This design was run with a modified .lib file in place of the original IHP SG13G2 PDK's. Gate delays, capacitances and power were changed (see the excerpt below), so these are not the results of the original IHP SG13G2. The PDK's .lef, .gds and wire RC files are unchanged.

<file path="config.mk">
export PLATFORM = ihp-sg13g2
export DESIGN_NAME = pc_next_unit_flat
export DESIGN_NICKNAME = d
export VERILOG_FILES = /design/src/rtl/pc_pkg.sv /design/src/rtl/pc_next_unit_if.sv /design/src/rtl/ras_stack.sv /design/src/rtl/pc_next_unit.sv /design/src/flat_wrapper.sv
export SDC_FILE = /design/constraint.sdc
export NUM_CORES = 1
export LEC_CHECK = 0
export BUFFER_PORTS_ARGS = -buffer_cell sg13g2_buf_2
export CAP_MARGIN = 20
export CORE_UTILIZATION = 43
export DETAILED_ROUTE_END_ITERATION = 16
export GPL_ROUTABILITY_DRIVEN = 1
export LIB_FILES = /design/modified/sg13g2_stdcell_typ_1p20V_25C.lib
export PLACE_DENSITY_LB_ADDON = 0.2
export SLEW_MARGIN = 30
export SYNTH_ARGS = -nofsm -noshare
export SYNTH_HDL_FRONTEND = slang
export SYNTH_HIERARCHICAL = 1
export SYNTH_SLANG_ARGS = --single-unit
export TNS_END_PERCENT = 30
</file>
<file path="constraint.sdc">
create_clock -name clk -period 0.94 [get_ports clk]
set_clock_uncertainty 0.05 [all_clocks]
set_input_delay 0.141 -clock clk [delete_from_list [all_inputs] [get_ports clk]]
set_output_delay 0.141 -clock clk [all_outputs]
set_load 0.005 [all_outputs]
</file>
<file path="src/rtl/pc_pkg.sv">
// Shared types for the next-PC generator: address width, mux select and hold-FSM state encodings.
package pc_pkg;

  localparam int unsigned ADDR_W    = 12;
  localparam int unsigned RAS_DEPTH = 4;
  localparam int unsigned RAS_PTR_W = 2;

  typedef logic [ADDR_W-1:0] addr_t;

  typedef enum logic [2:0] {
    SEL_SEQ,
    SEL_BR,
    SEL_RET,
    SEL_CALL,
    SEL_JMP
  } sel_e;

  typedef enum logic {
    ST_IDLE,
    ST_HELD
  } state_e;

  function automatic addr_t seq_addr(addr_t pc);
    return pc + addr_t'(1);
  endfunction

endpackage

</file>
<file path="src/rtl/pc_next_unit_if.sv">
// Request/response bundle between the fetch/branch logic and pc_next_unit.
interface pc_next_unit_if;

  pc_pkg::addr_t pc_in;
  logic          stall;
  logic          br_taken;
  pc_pkg::addr_t br_target;
  logic          jmp;
  logic          call;
  logic          ret;
  pc_pkg::addr_t jc_target;
  pc_pkg::addr_t next_pc;
  logic          redirect;
  logic          ras_empty;
  logic          ras_full;
  logic          ras_ovf;
  logic          ras_unf;

  modport master (
    output pc_in, stall, br_taken, br_target, jmp, call, ret, jc_target,
    input  next_pc, redirect, ras_empty, ras_full, ras_ovf, ras_unf
  );

  modport slave (
    input  pc_in, stall, br_taken, br_target, jmp, call, ret, jc_target,
    output next_pc, redirect, ras_empty, ras_full, ras_ovf, ras_unf
  );

endinterface

</file>
<file path="src/rtl/ras_stack.sv">
// Circular return-address stack; a push while full overwrites the oldest entry.
module ras_stack
  import pc_pkg::*;
#(
  parameter int unsigned RAS_DEPTH = 4,
  parameter int unsigned RAS_PTR_W = 2
) (
  input  logic  clk,
  input  logic  rst,
  input  logic  push,
  input  logic  pop,
  input  addr_t push_addr,
  output addr_t top,
  output logic  empty,
  output logic  full,
  output logic  ovf,
  output logic  unf
);

  localparam int unsigned CntW = RAS_PTR_W + 1;
  localparam logic [CntW-1:0] DepthCnt = RAS_DEPTH[CntW-1:0];

  addr_t                mem_q [RAS_DEPTH];
  logic [RAS_PTR_W-1:0] top_q;
  logic [RAS_PTR_W-1:0] top_inc;
  logic [RAS_PTR_W-1:0] top_dec;
  logic [CntW-1:0]      cnt_q;
  logic                 ovf_q;
  logic                 unf_q;

  assign top_inc = top_q + RAS_PTR_W'(1);
  assign top_dec = top_q - RAS_PTR_W'(1);
  assign empty   = (cnt_q == '0);
  assign full    = (cnt_q == DepthCnt);
  assign top     = mem_q[top_q];
  assign ovf     = ovf_q;
  assign unf     = unf_q;

  always_ff @(posedge clk or posedge rst) begin
    if (rst) begin
      for (int i = 0; i < int'(RAS_DEPTH); i++) mem_q[i] <= '0;
      top_q <= '0;
      cnt_q <= '0;
      ovf_q <= 1'b0;
      unf_q <= 1'b0;
    end else if (push) begin
      mem_q[top_inc] <= push_addr;
      top_q          <= top_inc;
      if (full) ovf_q <= 1'b1;
      else      cnt_q <= cnt_q + CntW'(1);
    end else if (pop) begin
      if (empty) begin
        unf_q <= 1'b1;
      end else begin
        top_q <= top_dec;
        cnt_q <= cnt_q - CntW'(1);
      end
    end
  end

endmodule

</file>
<file path="src/rtl/pc_next_unit.sv">
// Next-PC priority mux plus stall-hold FSM for branch redirects.
// Return-address stack is built only when PC_NEXT_RAS_EN is defined.
module pc_next_unit
  import pc_pkg::*;
(
  input logic           clk,
  input logic           rst,
  pc_next_unit_if.slave bus
);

  state_e state_q, state_d;
  addr_t  hold_q, hold_d;
  sel_e   sel;
  addr_t  seq;
  addr_t  ras_top;
  logic   ras_empty_w;
  logic   ret_req;

  assign seq = seq_addr(bus.pc_in);

`ifdef PC_NEXT_RAS_EN
  logic accept;
  logic push;
  logic pop;

  // Branch squashes fetch-stage requests; ret beats call in the same cycle.
  assign accept  = (state_q == ST_IDLE) && !bus.stall && !bus.br_taken;
  assign pop     = accept && bus.ret;
  assign push    = accept && bus.call && !bus.ret;
  assign ret_req = bus.ret;

  ras_stack #(
    .RAS_DEPTH (RAS_DEPTH),
    .RAS_PTR_W (RAS_PTR_W)
  ) u_ras (
    .clk       (clk),
    .rst       (rst),
    .push      (push),
    .pop       (pop),
    .push_addr (seq),
    .top       (ras_top),
    .empty     (ras_empty_w),
    .full      (bus.ras_full),
    .ovf       (bus.ras_ovf),
    .unf       (bus.ras_unf)
  );
`else
  assign ret_req      = 1'b0;
  assign ras_top      = '0;
  assign ras_empty_w  = 1'b1;
  assign bus.ras_full = 1'b0;
  assign bus.ras_ovf  = 1'b0;
  assign bus.ras_unf  = 1'b0;
`endif

  assign bus.ras_empty = ras_empty_w;

  always_comb begin
    state_d      = state_q;
    hold_d       = hold_q;
    sel          = SEL_SEQ;
    bus.next_pc  = seq;
    bus.redirect = 1'b0;
    unique case (state_q)
      ST_IDLE: begin
        if (bus.br_taken)  sel = SEL_BR;
        else if (ret_req)  sel = ras_empty_w ? SEL_SEQ : SEL_RET;
        else if (bus.call) sel = SEL_CALL;
        else if (bus.jmp)  sel = SEL_JMP;
        unique case (sel)
          SEL_BR:   bus.next_pc = bus.br_target;
          SEL_RET:  bus.next_pc = ras_top;
          SEL_CALL: bus.next_pc = bus.jc_target;
          SEL_JMP:  bus.next_pc = bus.jc_target;
          default:  bus.next_pc = seq;
        endcase
        bus.redirect = (sel != SEL_SEQ);
        // Stalled PC ignores this cycle's target, so park it until the stall drops.
        if (bus.br_taken && bus.stall) begin
          hold_d  = bus.br_target;
          state_d = ST_HELD;
        end
      end
      ST_HELD: begin
        bus.next_pc  = hold_q;
        bus.redirect = 1'b1;
        if (bus.stall) begin
          if (bus.br_taken) hold_d = bus.br_target;
        end else begin
          if (bus.br_taken) bus.next_pc = bus.br_target;
          state_d = ST_IDLE;
        end
      end
    endcase
  end

  always_ff @(posedge clk or posedge rst) begin
    if (rst) begin
      state_q <= ST_IDLE;
      hold_q  <= '0;
    end else begin
      state_q <= state_d;
      hold_q  <= hold_d;
    end
  end

endmodule

</file>
<file path="src/flat_wrapper.sv">
// flat-port wrapper written by rule: the top's interface ports become plain ports
module pc_next_unit_flat import pc_pkg::*;
  (clk, rst, bus_pc_in, bus_stall, bus_br_taken, bus_br_target, bus_jmp, bus_call, bus_ret, bus_jc_target, bus_next_pc, bus_redirect, bus_ras_empty, bus_ras_full, bus_ras_ovf, bus_ras_unf);
  pc_next_unit_if bus_i ();
  input logic clk;
  input logic rst;
  input wire logic [$bits(bus_i.pc_in)-1:0] bus_pc_in;
  input wire logic [$bits(bus_i.stall)-1:0] bus_stall;
  input wire logic [$bits(bus_i.br_taken)-1:0] bus_br_taken;
  input wire logic [$bits(bus_i.br_target)-1:0] bus_br_target;
  input wire logic [$bits(bus_i.jmp)-1:0] bus_jmp;
  input wire logic [$bits(bus_i.call)-1:0] bus_call;
  input wire logic [$bits(bus_i.ret)-1:0] bus_ret;
  input wire logic [$bits(bus_i.jc_target)-1:0] bus_jc_target;
  output wire logic [$bits(bus_i.next_pc)-1:0] bus_next_pc;
  output wire logic [$bits(bus_i.redirect)-1:0] bus_redirect;
  output wire logic [$bits(bus_i.ras_empty)-1:0] bus_ras_empty;
  output wire logic [$bits(bus_i.ras_full)-1:0] bus_ras_full;
  output wire logic [$bits(bus_i.ras_ovf)-1:0] bus_ras_ovf;
  output wire logic [$bits(bus_i.ras_unf)-1:0] bus_ras_unf;
  assign bus_i.pc_in = bus_pc_in;
  assign bus_i.stall = bus_stall;
  assign bus_i.br_taken = bus_br_taken;
  assign bus_i.br_target = bus_br_target;
  assign bus_i.jmp = bus_jmp;
  assign bus_i.call = bus_call;
  assign bus_i.ret = bus_ret;
  assign bus_i.jc_target = bus_jc_target;
  assign bus_next_pc = bus_i.next_pc;
  assign bus_redirect = bus_i.redirect;
  assign bus_ras_empty = bus_i.ras_empty;
  assign bus_ras_full = bus_i.ras_full;
  assign bus_ras_ovf = bus_i.ras_ovf;
  assign bus_ras_unf = bus_i.ras_unf;
  pc_next_unit u_core (.clk(clk), .rst(rst), .bus(bus_i));
endmodule
</file>
<file path="ihp-sg13g2_excerpts/config.mk">
# Excerpt of ihp-sg13g2/config.mk
# The design's config.mk overrides what is set with ?=.
export DONT_USE_CELLS += \
sg13g2_lgcp_1 \
sg13g2_sighold \
sg13g2_slgcp_1 \
sg13g2_dfrbp_2
export IO_PLACER_V ?= Metal2
export IO_PLACER_H ?= Metal3
export MIN_ROUTING_LAYER    ?= Metal2
export MAX_ROUTING_LAYER    ?= Metal5
</file>
<file path="ihp-sg13g2_excerpts/tech.lef">
# Excerpt of ihp-sg13g2/lef/sg13g2_tech.lef
LAYER Metal2
  TYPE ROUTING ;
  DIRECTION VERTICAL ;
  PITCH 0.48 ;
  WIDTH 0.20 ;
END Metal2
LAYER Metal3
  TYPE ROUTING ;
  DIRECTION HORIZONTAL ;
  PITCH 0.42 ;
  WIDTH 0.20 ;
END Metal3
LAYER Metal4
  TYPE ROUTING ;
  DIRECTION VERTICAL ;
  PITCH 0.48 ;
  WIDTH 0.20 ;
END Metal4
LAYER Metal5
  TYPE ROUTING ;
  DIRECTION HORIZONTAL ;
  PITCH 0.42 ;
  WIDTH 0.20 ;
END Metal5
# Excerpt of ihp-sg13g2/lef/sg13g2_stdcell.lef
SITE CoreSite
  CLASS CORE ;
  SIZE 0.48 BY 3.78 ;
END CoreSite
</file>
<file path="ihp-sg13g2_excerpts/setRC.tcl">
# Excerpt of ihp-sg13g2/setRC.tcl
# Resistance in kohm and capacitance in pF, per um of wire. Final timing uses extracted values instead.
set_layer_rc -layer Metal2 -resistance 2.53519E-03 -capacitance 1.69121E-04
set_layer_rc -layer Metal3 -resistance 1.54329E-03 -capacitance 1.82832E-04
set_layer_rc -layer Metal4 -resistance 6.31424E-04 -capacitance 1.66454E-04
set_layer_rc -layer Metal5 -resistance 6.84051E-04 -capacitance 8.57431E-05
set_wire_rc -signal -resistance 2.07259E-03 -capacitance 1.73072E-04
set_wire_rc -clock -resistance 2.48603E-03 -capacitance 1.44812E-04
</file>
<file path="ihp-sg13g2_excerpts/modified/cells.lib">
/* Modified .lib (not the original IHP SG13G2 values) */
/* An excerpt, not the whole library; the values are the modified ones that the flow read. It holds,
   for a selection of cell families, the type with the most instances after synthesis of run 1. Some
   cells of the worst setup path after synthesis of run 1 are included. Some of that path's arcs
   have their delay table, with only the index points near the path's slews and loads. Where several
   tables fit an arc's edges, the slowest sets its delay; tables that set no delay on this path are
   left out. The other tables are samples, cut to their first index points. Other cells, attributes
   and tables are omitted. */
/* /design/modified/sg13g2_stdcell_typ_1p20V_25C.lib (modified) */
library (sg13g2_stdcell_typ_1p20V_25C) {
  delay_model : table_lookup;
  capacitive_load_unit (1,pf);
  leakage_power_unit : "1pW";
  time_unit : "1ns";
  voltage_unit : "1V";
  input_threshold_pct_fall : 50;
  input_threshold_pct_rise : 50;
  nom_voltage : 1.2;
  output_threshold_pct_fall : 50;
  output_threshold_pct_rise : 50;
  slew_lower_threshold_pct_fall : 20;
  slew_lower_threshold_pct_rise : 20;
  slew_upper_threshold_pct_fall : 80;
  slew_upper_threshold_pct_rise : 80;
  power_lut_template (POWER_7x7ds1) {
    variable_1 : input_transition_time;
    variable_2 : total_output_net_capacitance;
  }
  lu_table_template (TIMING_DELAY_7x7ds1) {
    variable_1 : input_net_transition;
    variable_2 : total_output_net_capacitance;
  }
  power_lut_template (passive_POWER_7x1ds1) {
    variable_1 : input_transition_time;
  }
  cell (sg13g2_a21o_1) {
    area : 12.7008;
    pin (X) {
      direction : "output";
      function : "((A1*A2)+B1)";
      max_capacitance : 0.3;
      timing () {
        related_pin : "A2";
        timing_sense : positive_unate;
        timing_type : combinational;
        when : "!B1";
        cell_rise (TIMING_DELAY_7x7ds1) {
          index_1 ("0.0966, 0.174");
          index_2 ("0.001, 0.0234, 0.039");
          values ( \
            "0.13206, 0.211593, 0.260763", \
            "0.159232, 0.23999, 0.289242" \
          );
        }
      }
    }
    pin (A1) {
      direction : "input";
      capacitance : 0.00236429;
    }
    pin (A2) {
      direction : "input";
      capacitance : 0.00244239;
    }
    pin (B1) {
      direction : "input";
      capacitance : 0.00228952;
    }
  }
  cell (sg13g2_a221oi_1) {
    area : 14.5152;
    cell_leakage_power : 243.098;
    pin (Y) {
      direction : "output";
      function : "!((A1*A2)+(B1*B2)+C1)";
      max_capacitance : 0.3;
      internal_power () {
        related_pin : "C1";
        rise_power (POWER_7x7ds1) {
          index_1 ("0.0186, 0.0966, 0.174");
          index_2 ("0.001, 0.0234, 0.039");
          values ( \
            "0.00364231, 0.00394769, 0.00394871", \
            "0.00350227, 0.00371412, 0.00374793", \
            "0.00363382, 0.00371896, 0.00368977" \
          );
        }
      }
    }
    pin (A1) {
      direction : "input";
      capacitance : 0.0025809;
    }
    pin (A2) {
      direction : "input";
      capacitance : 0.00261215;
    }
    pin (B1) {
      direction : "input";
      capacitance : 0.00254434;
    }
    pin (B2) {
      direction : "input";
      capacitance : 0.00262791;
    }
    pin (C1) {
      direction : "input";
      capacitance : 0.00248463;
    }
  }
  cell (sg13g2_and2_1) {
    area : 9.072;
    cell_leakage_power : 152.747;
    pin (X) {
      direction : "output";
      function : "(A*B)";
      max_capacitance : 0.3;
      timing () {
        related_pin : "A";
        timing_sense : positive_unate;
        timing_type : combinational;
        cell_rise (TIMING_DELAY_7x7ds1) {
          index_1 ("0.0186, 0.0966, 0.174");
          index_2 ("0.001, 0.0234");
          values ( \
            "0.0702754, 0.143187", \
            "0.104396, 0.17834", \
            "0.126788, 0.201607" \
          );
        }
      }
    }
    pin (A) {
      direction : "input";
      capacitance : 0.00261884;
    }
    pin (B) {
      direction : "input";
      capacitance : 0.0026122;
    }
  }
  cell (sg13g2_buf_1) {
    area : 7.2576;
    cell_leakage_power : 146.722;
    pin (X) {
      direction : "output";
      function : "A";
      max_capacitance : 0.3;
      timing () {
        related_pin : "A";
        timing_sense : positive_unate;
        timing_type : combinational;
        cell_rise (TIMING_DELAY_7x7ds1) {
          index_1 ("0.0186, 0.0966, 0.174");
          index_2 ("0.001, 0.0234, 0.039");
          values ( \
            "0.0442338, 0.10263, 0.141413", \
            "0.0738471, 0.132813, 0.171659", \
            "0.0923713, 0.151993, 0.190765" \
          );
        }
      }
    }
    pin (A) {
      direction : "input";
      capacitance : 0.00221812;
    }
  }
  cell (sg13g2_dfrbpq_1) {
    area : 48.9888;
    cell_leakage_power : 546.252;
    pin (Q) {
      direction : "output";
      function : "IQ";
      max_capacitance : 0.3;
      timing () {
        related_pin : "CLK";
        timing_sense : non_unate;
        timing_type : rising_edge;
        cell_rise (TIMING_DELAY_7x7ds1) {
          index_1 ("0.0186, 0.0966, 0.174");
          index_2 ("0.001, 0.0234");
          values ( \
            "0.189138, 0.268083", \
            "0.234598, 0.314239", \
            "0.265658, 0.345152" \
          );
        }
      }
    }
    pin (CLK) {
      direction : "input";
      capacitance : 0.00282507;
      internal_power () {
        rise_power (passive_POWER_7x1ds1) {
          index_1 ("0.0186, 0.0966");
          values ( \
            "0.0113782, 0.0109803" \
          );
        }
      }
    }
    pin (D) {
      direction : "input";
      capacitance : 0.00144801;
    }
    pin (RESET_B) {
      direction : "input";
      capacitance : 0.00518839;
    }
    ff (IQ,IQN) {
      clear : "RESET_B'";
      clocked_on : "CLK";
      next_state : "D";
    }
  }
  cell (sg13g2_inv_1) {
    area : 5.4432;
    cell_leakage_power : 95.7649;
    pin (Y) {
      direction : "output";
      function : "!(A)";
      max_capacitance : 0.3;
      timing () {
        related_pin : "A";
        timing_sense : negative_unate;
        timing_type : combinational;
        cell_rise (TIMING_DELAY_7x7ds1) {
          index_1 ("0.0186, 0.0966");
          index_2 ("0.001, 0.0234");
          values ( \
            "0.0178913, 0.0738603", \
            "0.0346551, 0.11082" \
          );
        }
      }
    }
    pin (A) {
      direction : "input";
      capacitance : 0.00217926;
    }
  }
  cell (sg13g2_mux2_1) {
    area : 18.144;
    cell_leakage_power : 448.337;
    pin (X) {
      direction : "output";
      function : "(!S*A0)+(S*A1)";
      max_capacitance : 0.3;
      timing () {
        related_pin : "A0";
        timing_sense : positive_unate;
        timing_type : combinational;
        cell_rise (TIMING_DELAY_7x7ds1) {
          index_1 ("0.0186, 0.0966");
          index_2 ("0.001, 0.0234, 0.039");
          values ( \
            "0.0660981, 0.125182, 0.16232", \
            "0.0958103, 0.155173, 0.192392" \
          );
        }
      }
      internal_power () {
        related_pin : "S";
        rise_power (POWER_7x7ds1) {
          index_1 ("0.0186, 0.0966, 0.174");
          index_2 ("0.001, 0.0234, 0.039");
          values ( \
            "0.00934907, 0.00974109, 0.00976942", \
            "0.00925499, 0.00962713, 0.00968728", \
            "0.00922286, 0.00952207, 0.00958552" \
          );
        }
      }
    }
    pin (A0) {
      direction : "input";
      capacitance : 0.00211322;
    }
    pin (A1) {
      direction : "input";
      capacitance : 0.0021923;
    }
    pin (S) {
      direction : "input";
      capacitance : 0.00383824;
    }
  }
  cell (sg13g2_nand2_1) {
    area : 7.2576;
    cell_leakage_power : 130.805;
    pin (Y) {
      direction : "output";
      function : "!(A*B)";
      max_capacitance : 0.3;
    }
    pin (A) {
      direction : "input";
      capacitance : 0.00297251;
    }
    pin (B) {
      direction : "input";
      capacitance : 0.00306746;
    }
  }
  cell (sg13g2_nand4_1) {
    area : 10.8864;
    pin (Y) {
      direction : "output";
      function : "!(A*B*C*D)";
      max_capacitance : 0.3;
      timing () {
        related_pin : "D";
        timing_sense : negative_unate;
        timing_type : combinational;
        cell_fall (TIMING_DELAY_7x7ds1) {
          index_1 ("0.0186, 0.0966");
          index_2 ("0.001, 0.0234");
          values ( \
            "0.0696833, 0.219148", \
            "0.091387, 0.243587" \
          );
        }
      }
    }
    pin (A) {
      direction : "input";
      capacitance : 0.00295716;
    }
    pin (B) {
      direction : "input";
      capacitance : 0.00310065;
    }
    pin (C) {
      direction : "input";
      capacitance : 0.00311994;
    }
    pin (D) {
      direction : "input";
      capacitance : 0.00308932;
    }
  }
  cell (sg13g2_nor2b_1) {
    area : 9.072;
    cell_leakage_power : 224.044;
    pin (Y) {
      direction : "output";
      function : "!(A+!B_N)";
      max_capacitance : 0.3;
    }
    pin (A) {
      direction : "input";
      capacitance : 0.00251419;
    }
    pin (B_N) {
      direction : "input";
      capacitance : 0.0019487;
    }
  }
  cell (sg13g2_nor3_1) {
    area : 9.072;
    pin (Y) {
      direction : "output";
      function : "!(A+B+C)";
      max_capacitance : 0.3;
      timing () {
        related_pin : "A";
        timing_sense : negative_unate;
        timing_type : combinational;
        cell_rise (TIMING_DELAY_7x7ds1) {
          index_1 ("0.174, 0.3294, 0.6408");
          index_2 ("0.001, 0.0234");
          values ( \
            "0.137909, 0.379879", \
            "0.162196, 0.425903", \
            "0.190573, 0.502997" \
          );
        }
      }
    }
    pin (A) {
      direction : "input";
      capacitance : 0.00258944;
    }
    pin (B) {
      direction : "input";
      capacitance : 0.00259914;
    }
    pin (C) {
      direction : "input";
      capacitance : 0.00249293;
    }
  }
  cell (sg13g2_o21ai_1) {
    area : 9.072;
    cell_leakage_power : 246.948;
    pin (Y) {
      direction : "output";
      function : "!((A1+A2)*B1)";
      max_capacitance : 0.3;
      timing () {
        related_pin : "A1";
        timing_sense : negative_unate;
        timing_type : combinational;
        cell_rise (TIMING_DELAY_7x7ds1) {
          index_1 ("0.0186, 0.0966, 0.174");
          index_2 ("0.001, 0.0234, 0.039");
          values ( \
            "0.0855571, 0.286243, 0.42366", \
            "0.122046, 0.327721, 0.4655", \
            "0.145772, 0.363219, 0.501503" \
          );
        }
      }
    }
    pin (A1) {
      direction : "input";
      capacitance : 0.00320297;
    }
    pin (A2) {
      direction : "input";
      capacitance : 0.00317357;
    }
    pin (B1) {
      direction : "input";
      capacitance : 0.00304915;
    }
  }
  cell (sg13g2_or2_1) {
    area : 9.072;
    cell_leakage_power : 224.045;
    pin (X) {
      direction : "output";
      function : "(A+B)";
      max_capacitance : 0.3;
      timing () {
        related_pin : "A";
        timing_sense : positive_unate;
        timing_type : combinational;
        cell_rise (TIMING_DELAY_7x7ds1) {
          index_1 ("0.0186, 0.0966");
          index_2 ("0.001, 0.0234");
          values ( \
            "0.0586214, 0.127235", \
            "0.0972716, 0.166429" \
          );
        }
      }
    }
    pin (A) {
      direction : "input";
      capacitance : 0.00251812;
    }
    pin (B) {
      direction : "input";
      capacitance : 0.00234306;
    }
  }
  cell (sg13g2_tiehi) {
    area : 7.2576;
    cell_leakage_power : 54.0015;
    pin (L_HI) {
      direction : "output";
      function : "1";
    }
  }
  cell (sg13g2_xnor2_1) {
    area : 14.5152;
    cell_leakage_power : 222.034;
    pin (Y) {
      direction : "output";
      function : "!(A^B)";
      max_capacitance : 0.3;
      timing () {
        related_pin : "B";
        timing_sense : positive_unate;
        timing_type : combinational;
        when : "A";
        cell_rise (TIMING_DELAY_7x7ds1) {
          index_1 ("0.0966, 0.174");
          index_2 ("0.001, 0.0234");
          values ( \
            "0.152503, 0.256366", \
            "0.184952, 0.290174" \
          );
        }
      }
    }
    pin (A) {
      direction : "input";
      capacitance : 0.00505961;
    }
    pin (B) {
      direction : "input";
      capacitance : 0.00457948;
    }
  }
}
</file>
Results with the modified .lib:
# Yosys cells after proc, flatten, opt, wreduce, memory -nomap -nowiden
# Cells that the tools add are included.
# totals
ff_bits,13
in_bits,43
out_inout_bits,17
word_cells,29
# classes
n_addsub,1
eq_ne,6
n_mux,15
n_bitwise,1
reduce_logical,4
# ops
op,n
$mux 12,4
$pmux 12 s2,2
$pmux 12 s3,1
$add 12x1->12 const B,1
$mux 3,4
$eq 3x2->1 const B,2
$pmux 1 s2,2
$eq 3x1->1 const B,1
$eq 3x3->1 const B,1
$reduce_bool 3->1,1
$mux 1,2
$ne 2x1->1 const B,1
$ne 2x2->1 const B,1
$reduce_and 2->1,1
$reduce_or 2->1,1
$logic_and 1x1->1,1
$not 1->1,1

# Longest topological paths before layout
# Gate-level depths: netlist of run 1.
# logic_depth
ltp_word,8
depth_mapped,7
depth_no_buf,5

# Worst setup path before layout of run 1
# Ideal clock, no wire load.
# synth_timing
path_kind,input to output
startpoint,input port bus_pc_in[3]
endpoint,output port bus_next_pc[10]
arrival_time_ns,0.815
required_time_ns,0.749
slack_ns,-0.066
cell_stages,4
n_path_buf,0
path_cell_list,nand4_1 nor3_1 xnor2_1 a21o_1
# synth_via
elab_chain_len,3
# synth_lines
element,line,source
from (decl),flat_wrapper.sv:7,input wire logic [$bits(bus_i.pc_in)-1:0] bus_pc_in;
$add 12x1->12,pc_pkg.sv:24,return pc + addr_t'(1);
$pmux 12 s3,pc_next_unit.sv:70,unique case (sel)
$pmux 12 s2,pc_next_unit.sv:64,unique case (state_q)
to (decl),flat_wrapper.sv:15,output wire logic [$bits(bus_i.next_pc)-1:0] bus_next_pc;
# No other way between the ends.

# Final worst setup path of run 1
# layout_timing
startpoint,register u_core.state_q
endpoint,output port bus_next_pc[6]
# layout_via
elab_chain_len,2
# layout_lines
element,line,source
from (decl),pc_next_unit.sv:11,"state_e state_q, state_d;"
from (signal assigned),pc_next_unit.sv:102,state_q <= state_d;
$not 1->1,pc_next_unit.sv:64,
$pmux 12 s2 *,pc_next_unit.sv:64,
# Mark *: on every way between the ends. The rest lies on a longest branch, timed or not.

# The excerpt's cells in the synthesized netlist of run 1
# synth_cell_usage
cell_type,n,total_area_um2
dfrbpq_1,13,636.9
nand2_1,13,94.3
o21ai_1,11,99.8
mux2_1,10,181.4
buf_1,9,65.3
a221oi_1,8,116.1
xnor2_1,8,116.1
inv_1,8,43.5
nor2b_1,6,54.4
or2_1,5,45.4
nand4_1,4,43.5
and2_1,4,36.3
nor3_1,4,36.3
a21o_1,3,38.1
tiehi,1,7.3
other types (13),33,344.5
all cells,140,1959.3

# Worst setup path after synthesis of run 1, arc by arc
# Ideal clock, no wire load.
# synth_launch
path_kind,input to output
input_arrival_ns,0.1410
# synth_path_arcs
cell_type,pins,edges,input_slew_ns,load_pF,arc_delay_ns
nand4_1,D->Y,rise->fall,0.0000,0.0174,0.1732
nor3_1,A->Y,fall->rise,0.1853,0.0046,0.1788
xnor2_1,B->Y,rise->rise,0.1273,0.0025,0.1723
a21o_1,A2->X,rise->rise,0.1051,0.0050,0.1493
# synth_capture
arrival_time_ns,0.8146
required_time_ns,0.7490
slack_ns,-0.0656

Results with the modified .lib:
==> results_dict.tcl, run 1 <==
set metrics [dict create \
    status "complete, but fails checks" \
    violations "negative setup slack" \
    ys.flop_type "dfrbpq_1" \
    hp-class "input port to register" \
    place_congestion 0.581 \
    taps 0 \
    io_buffers 54 \
    cp.arrival_ps 1030 \
    die_area_um2 10500 \
    place_inst 226 \
    die_x_um 103 \
    firstDrtPassIters 4 \
    htreeDepth 1 \
    synth.cell_area_um2 1960 \
    layout_common_cells "buf_2 (65), buf_1 (34), nand2_1 (13), dfrbpq_1 (12), o21ai_1 (11)" \
    fin_crit_sh_pct 130 \
    antenna_found_initial 0 \
    min_to "u_core/hold_q[4]" \
    grt_max_degree 9 \
    grt_pass1_wl_um 8430 \
    grt-ovfl-total 0 \
    r2r-end "u_core/state_q" \
    initialDrtViolationCount 101 \
    cts_tree "done" \
    ir_worst_vdd_mv 5.52 \
    dieHeight_um 103 \
    synthDistinctLibCells 28 \
    dp_hpwl_um 4600 \
    clk_latency_ps 150 \
    drive_gt1_share_pct 33.0 \
    cp_data_required_time_ps 750 \
    r2r_setup_slack_ps 250 \
    cts.path.max_buffers 2 \
    postSynthAreaPerCell_um2 14.0 \
    grt_usage_pct 7.17 \
    slew_viol_final 0 \
    worst_slack_ps -283 \
    post-route-min-period_ps 1220 \
    slew_headroom_pct 92.1 \
    n_antenna_cell 0 \
    worst_pin_slew_ps 198 \
    cts-root-buf "buf_2" \
    syn-instance-count 140 \
    crit_type "register to output port" \
    start_util_pct 45.4 \
    max-cap-violations 0 \
    cellLeakagePower_nw 119 \
    fillerInstances 252 \
    cp_max_fo 7 \
    holdPathStages 2 \
    start_kind "register" \
    vias_per_cell 5.40 \
    worstSetupEndpointType "output port" \
    fmax_mhz 818 \
    ant_nets 0 \
    grt_pass1_vias 1345 \
    core_area_um2 4320 \
    routed_wirelength_um 5300 \
    ys_seq_elements 13 \
    rsz0062_at_grt "yes" \
    cts_sinks 13 \
    power.total_w 0.00146 \
    place_ws_ps -197 \
    ios 60 \
    hold_violations 0 \
    fin_util_pct 64.7 \
    final_net_count 277 \
    vias 1259 \
    rr_worst_depth 4 \
    ys_seq_area_share_pct 32.5 \
    clkTransAtPathRegs_ps 70 \
    avgRoutedWirePerCell_um 22.7 \
    setup_violations 13 \
    areaGrowthSynthToFinish_pct 42.7 \
    numCtsBuffers 3 \
    layout_commonest_cell "buf_2" \
    drc 0 \
    yosysWarnings 4 \
    drv_fanout 0 \
    r2r-start "u_core/state_q" \
    fin_cells 233 \
    powerDensity_nw_per_um2 523 \
    placementRows 17 \
    hold_start "bus_br_target[4]" \
]
-- synthesized netlist by cell type, types with 2 or more instances --
master    count  area share [%]
dfrbpq_1     13              33
nand2_1      13             4.8
o21ai_1      11             5.1
mux2_1       10             9.3
buf_1         9             3.3
a221oi_1      8             5.9
inv_1         8             2.2
xnor2_1       8             5.9
a22oi_1       7             3.9
nand3_1       7             3.2
nor2b_1       6             2.8
or2_1         5             2.3
and2_1        4             1.9
nand4_1       4             2.2
nor3_1        4             1.9
a21o_1        3             1.9
and3_1        3             1.9
nand2b_1      3             1.4
nor2_1        3             1.1
buf_2         2            0.93
nor2_2        2             1.1
-- worst max-delay path, stage by stage, from the launching register on --
cell and delay, ps:
dfrbpq_2 250, and2_1 90, nor2_2 150, a221oi_1 160, a21o_1 150, buf_2 70
-- how the worst max path moves through the flow --
stage	slack, ps	cells past startpoint	to	startpoint
6_report	-280	5	bus_next_pc[6]	u_core/state_q
5_1_grt	-390	5	bus_next_pc[6]	u_core/state_q
4_1_cts	-310	5	bus_next_pc[6]	u_core/state_q
3_5_place_dp	-200	6	bus_next_pc[11]	bus_pc_in[7]
3_3_place_gp	-160	6	bus_next_pc[11]	bus_pc_in[7]
2_1_floorplan	-50	4	bus_next_pc[11]	bus_pc_in[1]
-- through the flow --
step | TNS (ps) | instance area (um2) | hold slack, ps
after floorplan | -153 | 1990 | 199
after global placement | -1130 | 2720 | 275
after detailed placement | -1310 | 2720 | 280
after CTS | -3050 | 2780 | 98.5
after global routing | -4310 | 2800 | 97.0
final | -3080 | 2800 | 106
-- area by class of cell --
cell class | count | area [um2] | share of cell area (%)
clock buffer | 4 | 36.3 | 1.30
inverter | 9 | 54.4 | 1.95
multi-input combinational | 105 | 1190 | 42.7
sequential | 13 | 639 | 22.8
tie | 4 | 29.0 | 1.04
timing repair buffer | 98 | 844 | 30.2
-- where the power goes --
part	total, W	switching [W]	internal (W)
clock	0.000194	0.000112	0.0000819
combinational	0.000391	0.000166	0.000225
sequential	0.000877	0.0000285	0.000849
total	0.00146	0.000307	0.00116
-- per-layer routing --
layer | global-route usage (%) | up-vias | wire [um]
Metal4 | 0.371 | 0 | 255
Metal3 | 11.4 | 36 | 2460
Metal1 | - | 684 | -
Metal2 | 17.8 | 539 | 2580
Metal5 | 0 | - | 0
-- what timing repair did --
item	4_1_cts	5_1_grt
setup endpoints to repair	13	13
hold buffers	0	0
resized for setup	5	3
setup buffers	2	1
pin swaps	12	2
-- sequential cells by signal (all words and copies together), names as in the netlist --
name            count
u_core/hold_q      12
u_core/state_q      1
-- cell families (layout without fill, tap and decap cells) --
family | count (synthesis) | after routing | synth area share (%)
flops | 13 | 13 | 32.5
buf+inv | 20 | 111 | 6.85
other cells | 2 | 4 | 0.741
simple gates | 57 | 57 | 27.1
mux | 10 | 10 | 9.26
xor+xnor | 9 | 9 | 6.67
compound gates | 29 | 29 | 16.8
No activity file was read; power rests on OpenSTA's default activity.
==> run 2: changes to the inputs <==
PLACE_DENSITY = 0.85   (was default)
PLACE_DENSITY_LB_ADDON = default   (was 0.2)
Results with the modified .lib:
==> run 2 against run 1 <==
The flow still finishes with violations (negative setup slack). Die area is the same. Clock power is essentially flat. Cell area grew 2.1%. Setup slack lost 96 ps. Total power grew 1.1%. Worst hold slack gained 0.57 ps. Fmax shrank 7.3%. Critical path depth grew 1. Register-to-register slack lost 180 ps. Highest routed layer unchanged.
==> results_dict.tcl, run 2 (synthesis gave the netlist of run 1 again) <==
set metrics [dict create \
    postPlaceCellArea_um2 2760 \
    drc 0 \
    start_kind "register" \
    slew_viol_final 0 \
    antenna_found_initial 0 \
    hold_violations 0 \
    cellLeakagePower_nw 119 \
    core_area_um2 4320 \
    hp-class "input port to register" \
    grt-ovfl-total 0 \
    cp.arrival_ps 1130 \
    taps 0 \
    holdPathStages 2 \
    ir_worst_vdd_mv 1.33 \
    place_ws_ps -185 \
    firstDrtPassIters 4 \
    fin_crit_sh_pct 140 \
    slew_headroom_pct 89.6 \
    rr_worst_depth 6 \
    cts_hold_buffers 0 \
    ios 60 \
    cp_max_fo 4 \
    fillerInstances 238 \
    grt_pass1_vias 1336 \
    cts_tree "done" \
    crit_buf_inv 2 \
    worst_pin_slew_ps 261 \
    crit_type "register to output port" \
    cp_common_cell "buf_2" \
    io_buffers 54 \
    vias 1333 \
    detailroute.wirelength.metal3_um 2380 \
    die_x_um 103 \
    avgRoutedWirePerCell_um 22.4 \
    largest_reg_flops 12 \
    place_inst 230 \
    crit_family "compound AO/OA/AOI/OAI gates" \
    dieHeight_um 103 \
    n_antenna_cell 0 \
    status "complete, but fails checks" \
    cp_data_required_time_ps 750 \
    routed_wirelength_um 5310 \
    rsz0062_at_grt "yes" \
    grt_max_degree 9 \
    clkTransAtPathRegs_ps 70 \
    vias_per_cell 5.62 \
    wl_metal4_um 178 \
    drv_fanout 0 \
    final_net_count 281 \
    die_area_um2 10500 \
    dp_hpwl_um 4670 \
    cts_sinks 13 \
    fmax_mhz 758 \
    numCtsBuffers 3 \
    clk_latency_ps 150 \
    ant_nets 0 \
    powerDensity_nw_per_um2 518 \
    power.total_w 0.00148 \
    layout_commonest_cell "buf_2" \
    grt_pass1_wl_um 8220 \
    top_regs "u_core/hold_q: 12 flops, u_core/state_q: 1 flops" \
    dr.max_layer_used "Metal4" \
    worstSetupEndpointType "output port" \
    post-route-min-period_ps 1320 \
    fin_hold_ws_ps 107 \
    htreeDepth 1 \
    path_cells "buf_2 -> and2_1 -> nor2_2 -> a221oi_1 -> a21o_1 -> buf_2" \
    drive_gt1_share_pct 33.8 \
    max_stage_delay_ps 260 \
    initialDrtViolationCount 84 \
    cts-root-buf "buf_2" \
    areaGrowthSynthToFinish_pct 45.6 \
    final_cell_area_um2 2850 \
    grt_usage_pct 7.01 \
    worst_slack_ps -379 \
    fin_cells 237 \
    placementRows 17 \
    violations "negative setup slack" \
    layout_common_cells "buf_2 (66), buf_1 (36), nand2_1 (13), dfrbpq_1 (12), o21ai_1 (11)" \
    max-cap-violations 0 \
    cts.path.max_buffers 2 \
    metal2_length_um 2760 \
    setup_violations 13 \
    path_depth 6 \
    cpMaxStageDelayCell "a221oi_1" \
    r2r_setup_slack_ps 70 \
    regMostFlops "u_core/hold_q" \
    start_util_pct 45.4 \
    place_congestion 0.540 \
]
-- run 2: changes by cell type in the layout (fill, tap and decap cells not counted) --
cell	change
buf_8	+2
buf_1	+2
buf_2	+1
and2_2	+1
buf_4	-1
and2_1	-1
-- run 2: worst paths after layout --
path	endpoint	start
setup / recovery	bus_next_pc[6]	u_core/state_q
hold / removal	u_core/hold_q[7]	bus_br_target[7]
setup reg to reg	u_core/state_q	u_core/state_q
hold reg to reg	u_core/hold_q[2]	u_core/hold_q[2]
max in group asynchronous	u_core/hold_q[2]	rst
min in group asynchronous	u_core/state_q	rst
-- run 2: stage by stage --
step           util (%)  TNS (ps)
5_1_grt            66.1     -4780
2_1_floorplan         -      -153
3_3_place_gp       63.9     -1380
4_1_cts            65.1     -2910
3_5_place_dp       63.9     -1510
6_report           66.1     -3790
-- run 2: worst reg2reg max path, delay by kind of cell (launching register included) --
kind                   cells  stage delay (ps)
buffers and inverters      4              320
flip-flops                 1              240
AND/OR/NAND/NOR            2              140
-- run 2: final cells by class --
class | instances | area [um2] | share of cell area (%)
tie | 4 | 29.0 | 1.02
clock buffer | 4 | 36.3 | 1.27
multi-input combinational | 105 | 1200 | 41.9
timing repair buffer | 102 | 900 | 31.5
sequential | 13 | 639 | 22.4
inverter | 9 | 54.4 | 1.91
-- run 2: timing repair --
action | in CTS | in global routing
setup buffers | 1 | 2
gates cloned | 0 | 0
hold endpoints to repair | 0 | 0
setup endpoints to repair | 13 | 13
pin swaps | 3 | 15
resized for setup | 3 | 7
-- run 2: layer usage --
metal	up-vias	GRT usage [%]
Metal1	692	-
Metal3	37	10.7
Metal5	-	0
Metal2	604	18.1
Metal4	0	0.278
-- run 2: power by group --
part	internal, W	total, W	switching, W
Combinational	0.000235	0.000407	0.000172
Clock	0.0000819	0.000195	0.000113
Sequential	0.000849	0.000878	0.0000287
Total	0.00117	0.00148	0.000313
==> run 3: changes to the inputs <==
MAX_ROUTING_LAYER = Metal4   (was default)
Results with the modified .lib:
==> run 3 against run 2 <==
The run still ends with negative setup slack unresolved. Die area unchanged. Global-route usage up 2.8 points. Total power about the same. Largest cell class unchanged. Flip-flop and latch count is the same. Critical path type unchanged. Worst hold slack about the same.
==> results_dict.tcl, run 3 (synthesis gave the netlist of run 1 again) <==
set metrics [dict create \
    htreeDepth 1 \
    max-cap-violations 0 \
    grt_pass1_vias 1333 \
    tns_ps -3750 \
    worst_slack_ps -369 \
    violations "negative setup slack" \
    io_buffers 54 \
    powerDensity_nw_per_um2 518 \
    regArea_um2 639 \
    vias_per_cell 5.57 \
    largest_reg_flops 12 \
    ant_nets 0 \
    layout_commonest_cell "buf_2" \
    cts_tree "done" \
    setup_violations 13 \
    fillerInstances 238 \
    cp_data_required_time_ps 750 \
    drc 0 \
    slew_viol_final 0 \
    n_antenna_cell 0 \
    hold_start "bus_br_target[7]" \
    dp_hpwl_um 4670 \
    rr_worst_depth 6 \
    grt_pass1_wl_um 8250 \
    final_net_count 281 \
    regMostFlops "u_core/hold_q" \
    grt-ovfl-total 0 \
    die_x_um 103 \
    post-route-min-period_ps 1310 \
    hold_violations 0 \
    fin_util_pct 66.1 \
    drive_gt1_share_pct 33.8 \
    layout_common_cells "buf_2 (66), buf_1 (36), nand2_1 (13), dfrbpq_1 (12), o21ai_1 (11)" \
    r2r_setup_slack_ps 70 \
    place_ws_ps -185 \
    cts-root-buf "buf_2" \
    detailroute.wirelength.metal3_um 2370 \
    cp.arrival_ps 1120 \
    firstDrtPassIters 4 \
    clk_latency_ps 150 \
    vias 1320 \
    fin_crit_sh_pct 139 \
    worstSetupEndpointType "output port" \
    min_to "u_core/hold_q[7]" \
    cts.path.max_buffers 2 \
    metal2_length_um 2800 \
    placementRows 17 \
    numCtsBuffers 3 \
    ios 60 \
    routed_wirelength_um 5320 \
    taps 0 \
    crit_type "register to output port" \
    hp-class "input port to register" \
    grt_max_degree 9 \
    ir_worst_vdd_mv 1.33 \
    initialDrtViolationCount 83 \
    dr.max_layer_used "Metal4" \
    start_util_pct 45.4 \
    place_congestion 0.674 \
    r2r-end "u_core/state_q" \
    cts_hold_buffers 0 \
    holdPathStages 2 \
    worst_pin_slew_ps 252 \
    antenna_found_initial 0 \
    multi_input_area_um2 1200 \
    cellLeakagePower_nw 119 \
    grt_usage_pct 9.79 \
    core_area_um2 4320 \
    dieHeight_um 103 \
    start_kind "register" \
    rsz0062_at_grt "yes" \
    slew_headroom_pct 90.0 \
    r2r-start "u_core/state_q" \
    avgRoutedWirePerCell_um 22.4 \
    cp_max_fo 4 \
    drv_fanout 0 \
    cts_sinks 13 \
    clkTransAtPathRegs_ps 70 \
    top_regs "u_core/hold_q: 12 flops, u_core/state_q: 1 flops" \
    die_area_um2 10500 \
    status "complete, but fails checks" \
    fmax_mhz 764 \
    areaGrowthSynthToFinish_pct 45.6 \
    wl_metal4_um 145 \
]
==> run 3: cell counts in the layout (fill, tap and decap cells not counted) <==
No cell type changed its count.
==> run 3: per-layer routing <==
metal / GRT usage (%) / vias to the layer above
Metal5: - / -
Metal4: 0.186 / 0
Metal3: 10.7 / 31
Metal2: 18.1 / 596
Metal1: - / 693
==> run 3: area by class of cell <==
class	count	share of cell area, %
Timing Repair Buffer	102	31.5
Multi-Input combinational cell	105	41.9
Clock buffer	4	1.27
Sequential cell	13	22.4
Inverter	9	1.91
Tie cell	4	1.02
==> run 3: timing repair <==
action / in CTS / in global routing
setup buffers: 1 / 2
pin swaps: 3 / 15
endpoints found under the setup margin: 13 / 13
gates resized for setup: 3 / 7
hold endpoints to repair: 0 / 0
==> run 3: through the flow <==
stage | area, um2 | hold WS (ps) | power, W | instances
after floorplan | 1990 | 199 | 0.00108 | 142
after global placement | 2760 | 273 | 0.00127 | 230
after detailed placement | 2760 | 280 | 0.00128 | 230
after CTS | 2810 | 105 | 0.00147 | 235
after global routing | 2850 | 95.2 | 0.00155 | 237
final | 2850 | 106 | 0.00148 | 237
==> run 3: worst max path at each step <==
stage | from | to
2_1_floorplan | bus_pc_in[1] | bus_next_pc[11]
3_3_place_gp | bus_pc_in[1] | bus_next_pc[5]
6_report | u_core/state_q | bus_next_pc[6]
5_1_grt | u_core/state_q | bus_next_pc[6]
4_1_cts | u_core/state_q | bus_next_pc[6]
3_5_place_dp | bus_pc_in[7] | bus_next_pc[10]
==> run 3: power by group <==
group / switching, W / internal, W
Sequential: 0.0000286 / 0.000849
Clock: 0.000113 / 0.0000819
Combinational: 0.000171 / 0.000235
Total: 0.000313 / 0.00117
==> run 3: worst max-delay path, stage by stage, from the launching register on <==
cell	delay, ps
dfrbpq_2	240
buf_2	80
and2_1	100
nor2_2	60
a221oi_1	250
a21o_1	150
buf_2	70
